==> src/rtl/mem_access_unit.sv <==
// Load/store unit between the EX stage and a single-outstanding request/ack bus.
// Checks alignment, builds byte enables and replicated store data, and extracts and extends load lanes.
module mem_access_unit #(
    parameter int unsigned TIMEOUT_CYC = 255
) (
    input  logic        clk,
    input  logic        rst_n,
    input  logic        cpu_en,
    input  logic        mem_flush,
    input  logic        ex_en,
    input  logic [3:0]  ex_mem_op,
    input  logic [31:0] ex_addr,
    input  logic [31:0] ex_store_data,
    output logic        bus_req,
    output logic        bus_we,
    output logic [31:0] bus_addr,
    output logic [3:0]  bus_be,
    output logic [31:0] bus_wdata,
    input  logic [31:0] bus_rdata,
    input  logic        bus_ack,
    output logic        mem_stall,
    output logic        ld_valid,
    output logic [31:0] ld_data,
    output logic [3:0]  exp_code
);

    typedef enum logic [1:0] {ST_IDLE, ST_BUS, ST_RESP} state_t;

    localparam logic [3:0] OP_LB  = 4'd1;
    localparam logic [3:0] OP_LH  = 4'd2;
    localparam logic [3:0] OP_LW  = 4'd3;
    localparam logic [3:0] OP_LBU = 4'd4;
    localparam logic [3:0] OP_LHU = 4'd5;
    localparam logic [3:0] OP_SH  = 4'd7;
    localparam logic [3:0] OP_SW  = 4'd8;
    localparam logic [7:0] TO_LAST = 8'(TIMEOUT_CYC - 1);

    state_t      state_q, state_d;
    logic        bus_req_q, bus_req_d;
    logic        bus_we_q, bus_we_d;
    logic [31:0] bus_addr_q, bus_addr_d;
    logic [3:0]  bus_be_q, bus_be_d;
    logic [31:0] bus_wdata_q, bus_wdata_d;
    logic        ld_valid_q, ld_valid_d;
    logic [31:0] ld_data_q, ld_data_d;
    logic [3:0]  exp_code_q, exp_code_d;
    logic [7:0]  cnt_q, cnt_d;
    logic [3:0]  op_q, op_d;
    logic [1:0]  off_q, off_d;
    logic        discard_q, discard_d;

    logic        op_valid, op_load, op_half, op_word, misaligned, accept;
    logic        load_q;
    logic [3:0]  be_new;
    logic [31:0] wdata_new, lane, ld_ext;

    always_comb begin
        op_valid   = (ex_mem_op >= 4'd1) && (ex_mem_op <= 4'd8);
        op_load    = (ex_mem_op >= OP_LB) && (ex_mem_op <= OP_LHU);
        op_half    = (ex_mem_op == OP_LH) || (ex_mem_op == OP_LHU) || (ex_mem_op == OP_SH);
        op_word    = (ex_mem_op == OP_LW) || (ex_mem_op == OP_SW);
        misaligned = (op_half && ex_addr[0]) || (op_word && (ex_addr[1:0] != 2'b00));
        accept     = ex_en && op_valid && (state_q == ST_IDLE) && !mem_flush;
        load_q     = (op_q >= OP_LB) && (op_q <= OP_LHU);
        if (op_word) begin
            be_new    = 4'b1111;
            wdata_new = ex_store_data;
        end else if (op_half) begin
            be_new    = 4'b0011 << ex_addr[1:0];
            wdata_new = {2{ex_store_data[15:0]}};
        end else begin
            be_new    = 4'b0001 << ex_addr[1:0];
            wdata_new = {4{ex_store_data[7:0]}};
        end
        lane = bus_rdata >> {off_q, 3'b000};
        case (op_q)
            OP_LB:   ld_ext = {{24{lane[7]}}, lane[7:0]};
            OP_LBU:  ld_ext = {24'd0, lane[7:0]};
            OP_LH:   ld_ext = {{16{lane[15]}}, lane[15:0]};
            OP_LHU:  ld_ext = {16'd0, lane[15:0]};
            default: ld_ext = lane;
        endcase
    end

    // Bus handshake: bus_req and its qualifiers stay stable until a one-cycle
    // bus_ack is sampled (or the timeout fires); the request drops on that edge.
    always_comb begin
        state_d     = state_q;
        bus_req_d   = bus_req_q;
        bus_we_d    = bus_we_q;
        bus_addr_d  = bus_addr_q;
        bus_be_d    = bus_be_q;
        bus_wdata_d = bus_wdata_q;
        ld_valid_d  = ld_valid_q;
        ld_data_d   = ld_data_q;
        exp_code_d  = exp_code_q;
        cnt_d       = cnt_q;
        op_d        = op_q;
        off_d       = off_q;
        discard_d   = discard_q;
        if (cpu_en) begin
            ld_valid_d = 1'b0;
            case (state_q)
                ST_IDLE: begin
                    if (accept) begin
                        if (misaligned) begin
                            exp_code_d = op_load ? 4'd4 : 4'd6;
                        end else begin
                            state_d     = ST_BUS;
                            bus_req_d   = 1'b1;
                            bus_we_d    = !op_load;
                            bus_addr_d  = {ex_addr[31:2], 2'b00};
                            bus_be_d    = be_new;
                            bus_wdata_d = wdata_new;
                            op_d        = ex_mem_op;
                            off_d       = ex_addr[1:0];
                            cnt_d       = 8'd0;
                            discard_d   = 1'b0;
                            exp_code_d  = 4'd0;
                        end
                    end
                end
                ST_BUS: begin
                    // A flush arriving on the final bus cycle still discards this op.
                    discard_d = discard_q | mem_flush;
                    if (bus_ack) begin
                        state_d   = ST_RESP;
                        bus_req_d = 1'b0;
                        if (load_q) begin
                            ld_data_d  = ld_ext;
                            ld_valid_d = !discard_d;
                        end
                    end else if (cnt_q == TO_LAST) begin
                        state_d   = ST_RESP;
                        bus_req_d = 1'b0;
                        if (!discard_d) begin
                            exp_code_d = load_q ? 4'd5 : 4'd7;
                        end
                    end else begin
                        cnt_d = cnt_q + 8'd1;
                    end
                end
                ST_RESP: begin
                    state_d   = ST_IDLE;
                    discard_d = 1'b0;
                end
                default: state_d = ST_IDLE;
            endcase
        end
    end

    always_ff @(posedge clk or negedge rst_n) begin
        if (!rst_n) begin
            state_q     <= ST_IDLE;
            bus_req_q   <= 1'b0;
            bus_we_q    <= 1'b0;
            bus_addr_q  <= 32'd0;
            bus_be_q    <= 4'b0000;
            bus_wdata_q <= 32'd0;
            ld_valid_q  <= 1'b0;
            ld_data_q   <= 32'd0;
            exp_code_q  <= 4'd0;
            cnt_q       <= 8'd0;
            op_q        <= 4'd0;
            off_q       <= 2'd0;
            discard_q   <= 1'b0;
        end else begin
            state_q     <= state_d;
            bus_req_q   <= bus_req_d;
            bus_we_q    <= bus_we_d;
            bus_addr_q  <= bus_addr_d;
            bus_be_q    <= bus_be_d;
            bus_wdata_q <= bus_wdata_d;
            ld_valid_q  <= ld_valid_d;
            ld_data_q   <= ld_data_d;
            exp_code_q  <= exp_code_d;
            cnt_q       <= cnt_d;
            op_q        <= op_d;
            off_q       <= off_d;
            discard_q   <= discard_d;
        end
    end

    assign mem_stall = ((state_q == ST_IDLE) && accept && !misaligned) || (state_q == ST_BUS);
    assign bus_req   = bus_req_q;
    assign bus_we    = bus_we_q;
    assign bus_addr  = bus_addr_q;
    assign bus_be    = bus_be_q;
    assign bus_wdata = bus_wdata_q;
    assign ld_valid  = ld_valid_q;
    assign ld_data   = ld_data_q;
    assign exp_code  = exp_code_q;

endmodule

==> config.mk <==
export PLATFORM = ihp-sg13g2
export DESIGN_NAME = mem_access_unit
export DESIGN_NICKNAME = d
export VERILOG_FILES = /design/src/rtl/mem_access_unit.sv
export SDC_FILE = /design/constraint.sdc
export NUM_CORES = 1
export LEC_CHECK = 0
export BUFFER_PORTS_ARGS = -buffer_cell sg13g2_buf_2
export CELL_PAD_IN_SITES_DETAIL_PLACEMENT = 1
export CELL_PAD_IN_SITES_GLOBAL_PLACEMENT = 2
export CORE_ASPECT_RATIO = 0.75
export CORE_MARGIN = 24
export CORE_UTILIZATION = 35
export DETAILED_ROUTE_END_ITERATION = 8
export GPL_TIMING_DRIVEN = 0
export PLACE_DENSITY_LB_ADDON = 0.1
export SKIP_LAST_GASP = 1
export SLEW_MARGIN = 10
export SYNTH_ARGS = -nofsm -noshare
export SYNTH_HDL_FRONTEND = slang
export SYNTH_SLANG_ARGS = --single-unit
==> constraint.sdc <==
create_clock -name clk -period 2 [get_ports clk]
set_clock_uncertainty 0.2 [all_clocks]
set_input_delay 0.3 -clock clk [delete_from_list [all_inputs] [get_ports clk]]
set_output_delay 0.3 -clock clk [all_outputs]
set_load 0.02 [all_outputs]
* Word level (Yosys, flattened, before mapping)
Index checks and enable logic that the tools add are counted.
Storage, ports and cells: input port bits 106, bits in latches 0, RAM bits 0, memories 0, output and inout bits 108, word-level logic and storage cells 107, ROM bits 0, register bits after elaboration 122
Operators by class: multipliers 0, shift operators 3, multiplexer cells 34, reduce and logical (&&, ||, !) cells 30, add/sub/neg operators 1, bitwise gates (word level) 2, order comparisons 5, div/mod/pow operators 0, eq/ne operators 19
Operators with widths (number):
- 32-bit case mux with 4 select lines | 1
- 32-bit 2-to-1 mux | 2
- 8-bit 2-to-1 mux | 4
- 32-bit by 5-bit right shift with 32-bit output | 1
- 4-bit 2-to-1 mux | 6
- 4-bit by 3-bit equality test with 1-bit output, second input constant | 4
- 8-bit case mux with 2 select lines | 1
- 4-bit AND reduction | 4
- 4-bit by 2-bit equality test with 1-bit output, second input constant | 3
- 2-bit 2-to-1 mux | 6
- 2-bit != test, second input constant | 6
- 6-bit AND reduction | 2
- 1-bit logical AND | 10
- 1-bit 2-to-1 mux | 9
- 8-bit by 1-bit adder with 8-bit output, second input constant | 1
- 8-bit equality test, second input constant | 1
- 4-bit by 1-bit >= comparator with 1-bit output, second input constant | 2
- 4-bit by 3-bit <= comparator with 1-bit output, second input constant | 2
- 4-bit case mux with 2 select lines | 1
- 1-bit logical OR | 5
- 5-bit AND reduction | 1
- 4-bit by 1-bit equality test with 1-bit output, second input constant | 1
- 4-bit equality test, second input constant | 1
- 4-bit <= comparator, second input constant | 1
- 15 further kinds | 19

* Depth between registers and ports, before layout
Gate-level depths: netlist of run 1.
depth in word-level cells 8, depth in mapped cells 10, depth with buffers taken out 6

* Least setup slack after synthesis of run 1
OpenSTA, ideal clock, no wires.
kind input -> register, from input ex_mem_op[0], to register off_q[1], arrival time 1278 ps, library setup time 122 ps, data required time 1678 ps, path buffers 4, stages on the path 9, setup slack 399 ps, path through buf_2 -> nor3_2 -> xnor2_1 -> and3_1 -> and2_1 -> buf_4 -> buf_16 -> buf_8 -> mux2_1
Between the ends: longest elaborated chain between the ends 7, elaborated cells on any way between the ends 19, classes of those cells 2 x order compare; 5 x eq/ne; 1 x bitwise; 11 x reduce/logical
Ends and longest elaborated chain:
- start: declaration | line 11 | input logic [3:0] ex_mem_op,
- branches (longest 6 deep; another with 4-bit by 1-bit >= comparator with 1-bit output)
- 4-bit AND reduction (no line) (*)
- end signal: assignment | line 165 | off_q <= 2'd0;
- end signal: assignment | line 179 | off_q <= off_d;
- end: declaration | line 49 | logic [1:0] off_q, off_d;
Every way passes the cells marked *. A chain may end at the register's enable or synchronous reset.

* Worst setup path after layout of run 1
from register state_q[1], to register bus_wdata_q[18] (netlist: bus_wdata[18])
Between the ends: longest elaborated chain between the ends 4
Ends and longest elaborated chain:
- start: declaration | line 38 | state_t state_q, state_d;
- start signal: assignment | line 168 | state_q <= state_d;
- 2-bit logical NOT (*) | line 63, 103
- 1-bit logical AND (2 in series) | line 63 | accept = ex_en && op_valid && (state_q == ST_IDLE) && !mem_flush;
- 4-bit AND reduction (no line) (*)
- end signal: assignment | line 173 | bus_wdata_q <= bus_wdata_d;
- end: declaration | line 43 | logic [31:0] bus_wdata_q, bus_wdata_d;
Mark *: on every way between the ends. The rest lies on a longest branch, timed or not.

==> results of run 1 <==
==> cell type report <==
| cell class | count | area (sq um) |
|---|---|---|
| Sequential cell | 121 | 5930 |
| Fill cell | 1866 | 14100 |
| Timing Repair Buffer | 326 | 3380 |
| Buffer | 38 | 535 |
| Clock buffer | 49 | 1500 |
| Clock inverter | 7 | 38.1 |
| Multi-Input combinational cell | 335 | 4240 |
| Tie cell | 3 | 21.8 |
| Inverter | 41 | 225 |
==> registers in the layout (all words and copies together) (netlist names), 2 cells and up <==
| signal | flops |
|---|---|
| bus_wdata | 32 |
| cnt_q | 8 |
| state_q | 2 |
| op_q | 4 |
| bus_be | 4 |
| exp_code | 3 |
| ld_data | 32 |
| off_q | 2 |
| bus_addr | 30 |
==> cells in the mapped netlist, types with 7 or more instances <==
library cell / n / area share, %
buf_1: 16 / 1.1
nor2_1: 20 / 1.3
and2_1: 10 / 0.83
buf_4: 11 / 1.5
or2_1: 12 / 1.0
nor4_1: 7 / 0.70
nand2_1: 34 / 2.3
a22oi_1: 35 / 3.5
inv_1: 40 / 2.0
o21ai_1: 30 / 2.5
mux2_1: 122 / 20
dfrbpq_1: 121 / 54
a21oi_1: 25 / 2.1
==> report_power, final <==
group | internal, mW | switching, mW | total [mW]
combinational | 1.17 | 1.35 | 2.52
sequential | 4.37 | 0.291 | 4.66
clock | 2.38 | 0.957 | 3.33
==> kinds of logic (layout without fill, tap and decap cells) <==
group	after synthesis	after routing
other cells	1	3
buf+inv	79	461
mux	122	122
xor+xnor	2	2
flops	121	121
simple gates	114	114
compound gates	97	97
==> timing repair <==
| action | 4_1_cts | 5_1_grt |
|---|---|---|
| hold buffers | 66 | 2 |
| endpoints found under the setup margin | 37 | 32 |
| endpoints found under the hold margin | 67 | 2 |
| setup buffers | 1 | 3 |
| gates resized for setup | 8 | 4 |
| pin swaps | 1 | 1 |
==> worst paths after layout <==
path,from,to,depth (start not counted)
setup / recovery,state_q[1],bus_wdata[18],10
hold / removal,ex_store_data[10],bus_wdata[10],3
setup reg to reg,state_q[1],bus_wdata[18],10
hold reg to reg,ld_data[23],ld_data[23],2
max in group asynchronous,rst_n,bus_wdata[27],6
min in group asynchronous,rst_n,state_q[1],2
==> critical path, stage by stage, from the launching register on <==
cell	delay (ns)
dfrbpq_1	0.17
buf_4	0.09
nor4_2	0.20
and3_2	0.22
and2_1	0.10
buf_4	0.11
buf_16	0.08
buf_4	0.13
buf_8	0.10
buf_2	0.16
mux2_1	0.20
==> per-layer routing <==
metal   wire length (microns)  global-route usage (%)
Metal3                  14900                    14.3
Metal4                    273                   0.166
Metal5                      0                       0
Metal2                  17500                    20.2
==> impl_metrics.env, run 1 <==
export IMPL_io_pins=214
export IMPL_failed_checks="max-fanout violations"
export IMPL_arrival_ns=1.93
export IMPL_clkTransAtPathRegs_ns=0.02
export IMPL_cellLeakagePower_nw=952
export IMPL_cts_buffers=49
export IMPL_drt_vias_per_instance=5.74
export IMPL_ys_seq_area_share_pct=54.3
export IMPL_fin_nets=1021
export IMPL_whs_ns=0.0236
export IMPL_vias=5282
export IMPL_io_buffer_count=206
export IMPL_layout_drive_gt1_share_pct=32.6
export IMPL_status="finished with violations"
export IMPL_post_route_util_pct=52.9
export IMPL_drv_slew=0
export IMPL_synth_compound_area_share_pct=8.93
export IMPL_die_x_microns=252
export IMPL_final_hold_violation_count=0
export IMPL_drt_initial_drc_count=235
export IMPL_nWellTaps=0
export IMPL_yosysUniqueCellTypes=35
export IMPL_die_y_microns=201
export IMPL_synth_ff_type="dfrbpq_1"
export IMPL_netlist_area_sq_um=10900
export IMPL_yosys_warnings=1
export IMPL_area_growth_pct=45.3
export IMPL_power_mw=10.5
export IMPL_avgSynthCellArea_sq_um=20.4
export IMPL_mostFrequentLayoutCells="217 x buf_2, 122 x mux2_1, 121 x dfrbpq_1"
export IMPL_setup_viol=0
export IMPL_max_slew_margin_rel_pct=84.5
export IMPL_critPathMaxFanout=8
export IMPL_start_util_pct=36.4
export IMPL_cts_htree_levels=5
export IMPL_synthXorXnorAreaFrac_pct=0.266
export IMPL_fin_cells=920
export IMPL_worst_pin_slew_ns=0.388
export IMPL_required_ns=2.04
export IMPL_grtUsageTotal_pct=8.52
export IMPL_setup_slack_ns=0.118
export IMPL_worstSetupPathType="reg2reg"
export IMPL_pre_cts_ws_ns=-0.532
export IMPL_drt_wl_total_mm=32.6
export IMPL_fin_crit_ns=1.88
export IMPL_clk_path_buf_depth=3
export IMPL_max_freq_ghz=0.531
export IMPL_cts_tree="done"
export IMPL_synth_simple_area_share_pct=9.22
export IMPL_gp_congestion=0.558
export IMPL_worstSetupEndpointType="flop"
export IMPL_dieArea_sq_um=50600
export IMPL_wl_per_cell_microns=35.5
export IMPL_insertion_delay_ns=0.37
export IMPL_grt_pass1_wl_mm=47.6
export IMPL_power_density_nw_per_um2=663
export IMPL_grt_max_degree=17
export IMPL_placed_cell_area_sq_um=13100
export IMPL_grt_pass1_vias=6073
export IMPL_drv_fanout=1
export IMPL_overflow=0
export IMPL_cts_root_buffer="buf_8"
export IMPL_hold_path_class="in2reg"
export IMPL_synthMuxAreaShare_pct=20.3
export IMPL_ant_nets=0
export IMPL_rows=39
export IMPL_drc=0
export IMPL_fin_crit_sh_pct=94.1
export IMPL_placed_cells=791
export IMPL_peakVddDrop_mv=11.0
export IMPL_ys_ff_latch=121
export IMPL_synth_comb_area_leader="multiplexers"
export IMPL_r2r_slack_ns=0.12
export IMPL_hpwl_mm=25.3
export IMPL_drt_first_pass_iters=4
export IMPL_startpoint_type="flop"
export IMPL_final_area_sq_um=15900
export IMPL_grt_antenna_before_repair=0
export IMPL_cts_sinks=121
export IMPL_netlist_instances=536
export IMPL_core_area_sq_um=30000
export IMPL_cap_viol_max_count=0
export IMPL_n_antenna_cell=0
export IMPL_final_common_cell="buf_2"
export IMPL_grt_setup_unrepaired="false"
export IMPL_fin_setup_tns_ns=0
No activity file was read; power rests on OpenSTA's default activity.
==> run 2: changes to the inputs <==
==> constraint.sdc (replaced) <==
create_clock -name clk -period 2 [get_ports clk]
set_clock_uncertainty 0.2 [all_clocks]
set_input_delay 0 -clock clk [delete_from_list [all_inputs] [get_ports clk]]
set_output_delay 0 -clock clk [all_outputs]
set_load 0.02 [all_outputs]
==> impl_metrics.env, run 2 (synthesis results as in run 1) <==
export IMPL_wl_metal3_mm=15.8
export IMPL_startpoint="ex_mem_op[0]"
export IMPL_max_freq_ghz=0.526
export IMPL_layout_drive_gt1_share_pct=29.9
export IMPL_startpoint_type="primary input"
export IMPL_setup_slack_ns=0.0998
export IMPL_final_area_sq_um=17500
export IMPL_cts_root_buffer="buf_8"
export IMPL_pre_cts_ws_ns=-0.321
export IMPL_hpwl_mm=25.3
export IMPL_cap_viol_max_count=0
export IMPL_final_hold_violation_count=0
export IMPL_final_common_cell="buf_2"
export IMPL_multi_input_area_sq_um=4240
export IMPL_drc=0
export IMPL_power_density_nw_per_um2=618
export IMPL_crit_family="buffers and inverters"
export IMPL_power_mw=10.8
export IMPL_cts_buffers=49
export IMPL_cts_sinks=121
export IMPL_n_antenna_cell=0
export IMPL_dieArea_sq_um=50600
export IMPL_drt_first_pass_iters=4
export IMPL_fin_crit_ns=1.90
export IMPL_path_buf_inv=5
export IMPL_io_pins=214
export IMPL_path_cells="dlygate4sd3_1 > buf_2 > and2_1 > a22oi_1 > buf_1 > buf_2 > mux2_1 > mux2_1 > dlygate4sd3_1 > mux2_1"
export IMPL_start_util_pct=36.4
export IMPL_grtUsageTotal_pct=9.66
export IMPL_critPathMaxFanout=8
export IMPL_hold_path_class="in2reg"
export IMPL_fin_crit_sh_pct=95.0
export IMPL_io_buffer_count=206
export IMPL_crit_top_cell="mux2_1"
export IMPL_drv_slew=0
export IMPL_r2r_start="state_q[1]"
export IMPL_rr_worst_depth=10
export IMPL_grt_antenna_before_repair=0
export IMPL_post_route_util_pct=58.2
export IMPL_wl_metal2_mm=20.2
export IMPL_drt_wl_total_mm=36.8
export IMPL_setup_viol=0
export IMPL_crit_path_max_incr_delay_ns=0.40
export IMPL_status="finished with violations"
export IMPL_seq_area_sq_um=5930
export IMPL_cts_htree_levels=5
export IMPL_required_ns=2.05
export IMPL_grt_pass1_vias=6571
export IMPL_drt_vias_per_instance=5.75
export IMPL_cts_tree="done"
export IMPL_cellLeakagePower_nw=868
export IMPL_r2r_slack_ns=0.13
export IMPL_wl_per_cell_microns=36.2
export IMPL_fin_nets=1119
export IMPL_mostFrequentLayoutCells="221 x buf_2, 164 x dlygate4sd3_1, 122 x mux2_1"
export IMPL_nWellTaps=0
export IMPL_clk_path_buf_depth=3
export IMPL_failed_checks="max-fanout violations"
export IMPL_crit_end="bus_wdata[25]"
export IMPL_core_area_sq_um=30000
export IMPL_rows=39
export IMPL_worstSetupEndpointType="flop"
export IMPL_r2r_end="bus_wdata[16]"
export IMPL_drt_initial_drc_count=267
export IMPL_clkTransAtPathRegs_ns=0.02
export IMPL_hold_depth=4
export IMPL_vias=5849
export IMPL_worstSetupPathType="in2reg"
export IMPL_overflow=0
export IMPL_placed_cell_area_sq_um=13100
export IMPL_insertion_delay_ns=0.37
export IMPL_whs_ns=0.00892
export IMPL_die_x_microns=252
export IMPL_drv_fanout=1
export IMPL_die_y_microns=201
export IMPL_fillerInstances=1832
export IMPL_grt_setup_unrepaired="false"
export IMPL_dr_wl_metal4_microns=840
export IMPL_gp_congestion=0.558
export IMPL_worst_pin_slew_ns=0.394
export IMPL_grt_max_degree=17
export IMPL_cp_num_cells=10
export IMPL_grt_pass1_wl_mm=53.9
export IMPL_ant_nets=0
export IMPL_max_slew_margin_rel_pct=84.3
export IMPL_area_growth_pct=59.8
export IMPL_arrival_ns=1.95
export IMPL_peakVddDrop_mv=12.8
export IMPL_slowest_stage="dlygate4sd3_1"
run 2: cell count changes in the layout (fill, tap and decap cells not counted):
| cell | previous run | this run |
|---|---|---|
| buf_1 | 59 | 57 |
| buf_2 | 217 | 221 |
| dlygate4sd3_1 | 68 | 164 |
run 2: timing repair:
item / CTS / global route
hold buffers: 163 / 1
hold endpoints to repair: 122 / 1
pin swaps: 1 / 2
setup buffers: 1 / 5
gates resized for setup: 8 / 8
endpoints found under the setup margin: 37 / 38
run 2: how the worst min path moves through the flow:
| stage | slack, ns | to | from |
|---|---|---|---|
| after floorplan | -0.10 | bus_addr[10] | rst_n |
| after global placement | -0.01 | bus_addr[29] | ex_addr[29] |
| after detailed placement | -0.009 | ld_data[25] | bus_rdata[25] |
| after CTS | 0.0004 | bus_addr[17] | ex_addr[17] |
| after global routing | 0.002 | ld_data[29] | bus_rdata[29] |
| final | 0.009 | ld_data[29] | bus_rdata[29] |
run 2: power by group:
group	switching (mW)	internal, mW
Clock	0.996	2.38
Combinational	1.41	1.32
Sequential	0.315	4.37
run 2: final cells by class:
type	count	share of cell area (%)
Multi-Input combinational cell	335	24.3
Clock buffer	49	8.62
Sequential cell	121	34.0
Timing Repair Buffer	424	28.5
Buffer	38	3.07
Inverter	41	1.29
Tie cell	3	0.125
Clock inverter	7	0.218
run 2: tightest hold or removal path, cell delays in order:
cell and delay [ns]:
dlygate4sd3_1 0.36, buf_2 0.10, nand2_1 0.04, a22oi_1 0.04
run 2: layer usage:
layer / share of wire [%] / vias up / track usage, %
Metal1: - / 2925 / -
Metal2: 55 / 2843 / 24.1
Metal3: 43 / 81 / 15.2
Metal4: 2.3 / 0 / 0.394
Metal5: 0 / - / 0
run 2: per-stage QoR:
step	cells	setup TNS [ns]
after floorplan	538	0
after CTS	1011	0
after global placement	744	0
after global routing	1018	0
final	1018	0
after detailed placement	791	-7.68
==> run 3: changes to the inputs <==
--- a/config.mk
+++ b/config.mk
@@ -13,6 +13,7 @@
 export CORE_UTILIZATION = 35
 export DETAILED_ROUTE_END_ITERATION = 8
 export GPL_TIMING_DRIVEN = 0
+export MAX_ROUTING_LAYER = Metal4
 export PLACE_DENSITY_LB_ADDON = 0.1
 export SKIP_LAST_GASP = 1
 export SLEW_MARGIN = 10
==> impl_metrics.env, run 3 (synthesis results as in run 1) <==
export IMPL_status="finished with violations"
export IMPL_failed_checks="max-fanout violations"
export IMPL_drt_first_pass_iters=4
export IMPL_drv_slew=0
export IMPL_cts_htree_levels=5
export IMPL_die_x_microns=252
export IMPL_power_density_nw_per_um2=618
export IMPL_post_route_util_pct=58.2
export IMPL_required_ns=2.05
export IMPL_fin_nets=1119
export IMPL_final_hold_violation_count=0
export IMPL_max_slew_margin_rel_pct=84.3
export IMPL_layout_drive_gt1_share_pct=29.9
export IMPL_io_buffer_count=206
export IMPL_cts_buffers=49
export IMPL_rows=39
export IMPL_startpoint_type="primary input"
export IMPL_wl_per_cell_microns=36.2
export IMPL_fin_crit_ns=1.90
export IMPL_drv_fanout=1
export IMPL_grt_antenna_before_repair=0
export IMPL_drt_wl_total_mm=36.8
export IMPL_grt_pass1_vias=6619
export IMPL_dr_wl_metal4_mm=1.04
export IMPL_die_y_microns=201
export IMPL_ant_nets=0
export IMPL_cellLeakagePower_nw=868
export IMPL_grt_pass1_wl_mm=54.1
export IMPL_arrival_ns=1.95
export IMPL_cts_sinks=121
export IMPL_p_seq_share_pct=43.4
export IMPL_drt_vias_per_instance=5.73
export IMPL_cts_root_buffer="buf_8"
export IMPL_core_area_sq_um=30000
export IMPL_io_pins=214
export IMPL_worst_pin_slew_ns=0.394
export IMPL_worstSetupEndpointType="flop"
export IMPL_comb_power_share_pct=25.3
export IMPL_whs_ns=0.0184
export IMPL_hpwl_mm=25.3
export IMPL_dieArea_sq_um=50600
export IMPL_wl_metal2_mm=19.9
export IMPL_r2r_slack_ns=0.13
export IMPL_fin_crit_sh_pct=95.1
export IMPL_grtUsageTotal_pct=13.4
export IMPL_overflow=0
export IMPL_critPathMaxFanout=8
export IMPL_insertion_delay_ns=0.37
export IMPL_cts_tree="done"
export IMPL_peakVddDrop_mv=12.7
export IMPL_internal_power_mw=8.06
export IMPL_setup_viol=0
export IMPL_cap_viol_max_count=0
export IMPL_worstSetupPathType="in2reg"
export IMPL_clk_path_buf_depth=3
export IMPL_area_growth_pct=59.9
export IMPL_drc=0
export IMPL_start_util_pct=36.4
export IMPL_final_common_cell="buf_2"
export IMPL_nWellTaps=0
export IMPL_p_sw_mw=2.72
export IMPL_n_antenna_cell=0
export IMPL_wl_metal3_mm=15.9
export IMPL_grt_max_degree=17
export IMPL_vias=5833
export IMPL_clkTransAtPathRegs_ns=0.02
export IMPL_max_freq_ghz=0.526
export IMPL_mostFrequentLayoutCells="220 x buf_2, 164 x dlygate4sd3_1, 122 x mux2_1"
export IMPL_grt_setup_unrepaired="false"
export IMPL_drt_initial_drc_count=230
export IMPL_gp_congestion=0.695
export IMPL_netSwitchingFraction_pct=25.2
export IMPL_hold_path_class="in2reg"
export IMPL_p_clk_share_pct=31.3
-- run 3: path summary, 6_finish.rpt --
kind / from / endpoint / depth (start not counted)
hold / removal: bus_rdata[29] / ld_data[29] / 4
min in group asynchronous: rst_n / state_q[1] / 3
hold reg to reg: ld_data[31] / ld_data[31] / 2
setup / recovery: ex_mem_op[0] / bus_wdata[25] / 10
setup reg to reg: state_q[1] / bus_wdata[18] / 10
max in group asynchronous: rst_n / bus_wdata[19] / 7
-- run 3: cell type report --
cell class / instances / area, sq um
Fill cell: 1832 / 12500
Sequential cell: 121 / 5930
Timing Repair Buffer: 424 / 4970
Multi-Input combinational cell: 335 / 4240
Clock buffer: 49 / 1500
Buffer: 38 / 535
Inverter: 41 / 225
Clock inverter: 7 / 38.1
Tie cell: 3 / 21.8
-- run 3: metrics by stage --
step	cells	setup WS, ns	power (mW)	cell area (sq um)	setup TNS [ns]
finish	1018	0.0977	10.8	17500	0
global route	1018	0.00605	11.2	17500	0
CTS	1011	0.00827	10.7	17400	0
detailed placement	791	-0.321	7.14	13100	-7.68
global placement	744	0.00883	7.04	12800	0
floorplan	538	0.547	6.00	10900	0
-- run 3: critical path: stages --
cell and delay (ns):
dlygate4sd3_1 0.38, buf_2 0.12, and2_1 0.10, a22oi_1 0.14, buf_1 0.14, buf_2 0.19
mux2_1 0.23, mux2_1 0.14, dlygate4sd3_1 0.40, mux2_1 0.12
-- run 3: metal layers --
metal / GRT usage, % / share of wire, % / vias to the layer above
Metal5: - / 0 / -
Metal2: 24.1 / 54 / 2804
Metal3: 15.2 / 43 / 103
Metal1: - / - / 2926
Metal4: 0.394 / 2.8 / 0
-- run 3: what timing repair did --
item	in CTS	in global routing
pin swaps	1	2
gates resized for setup	8	9
setup buffers	1	5
setup endpoints to repair	37	38
hold buffers	163	1
endpoints found under the hold margin	122	1
-- run 3: power by group through the flow --
stage	logic [mW]	registers [mW]	clock network [mW]
after global routing	2.97	4.75	3.52
after floorplan	0.960	5.04	0
after detailed placement	2.46	4.68	0
after CTS	2.72	4.66	3.36
final	2.73	4.68	3.37
after global placement	2.39	4.66	0
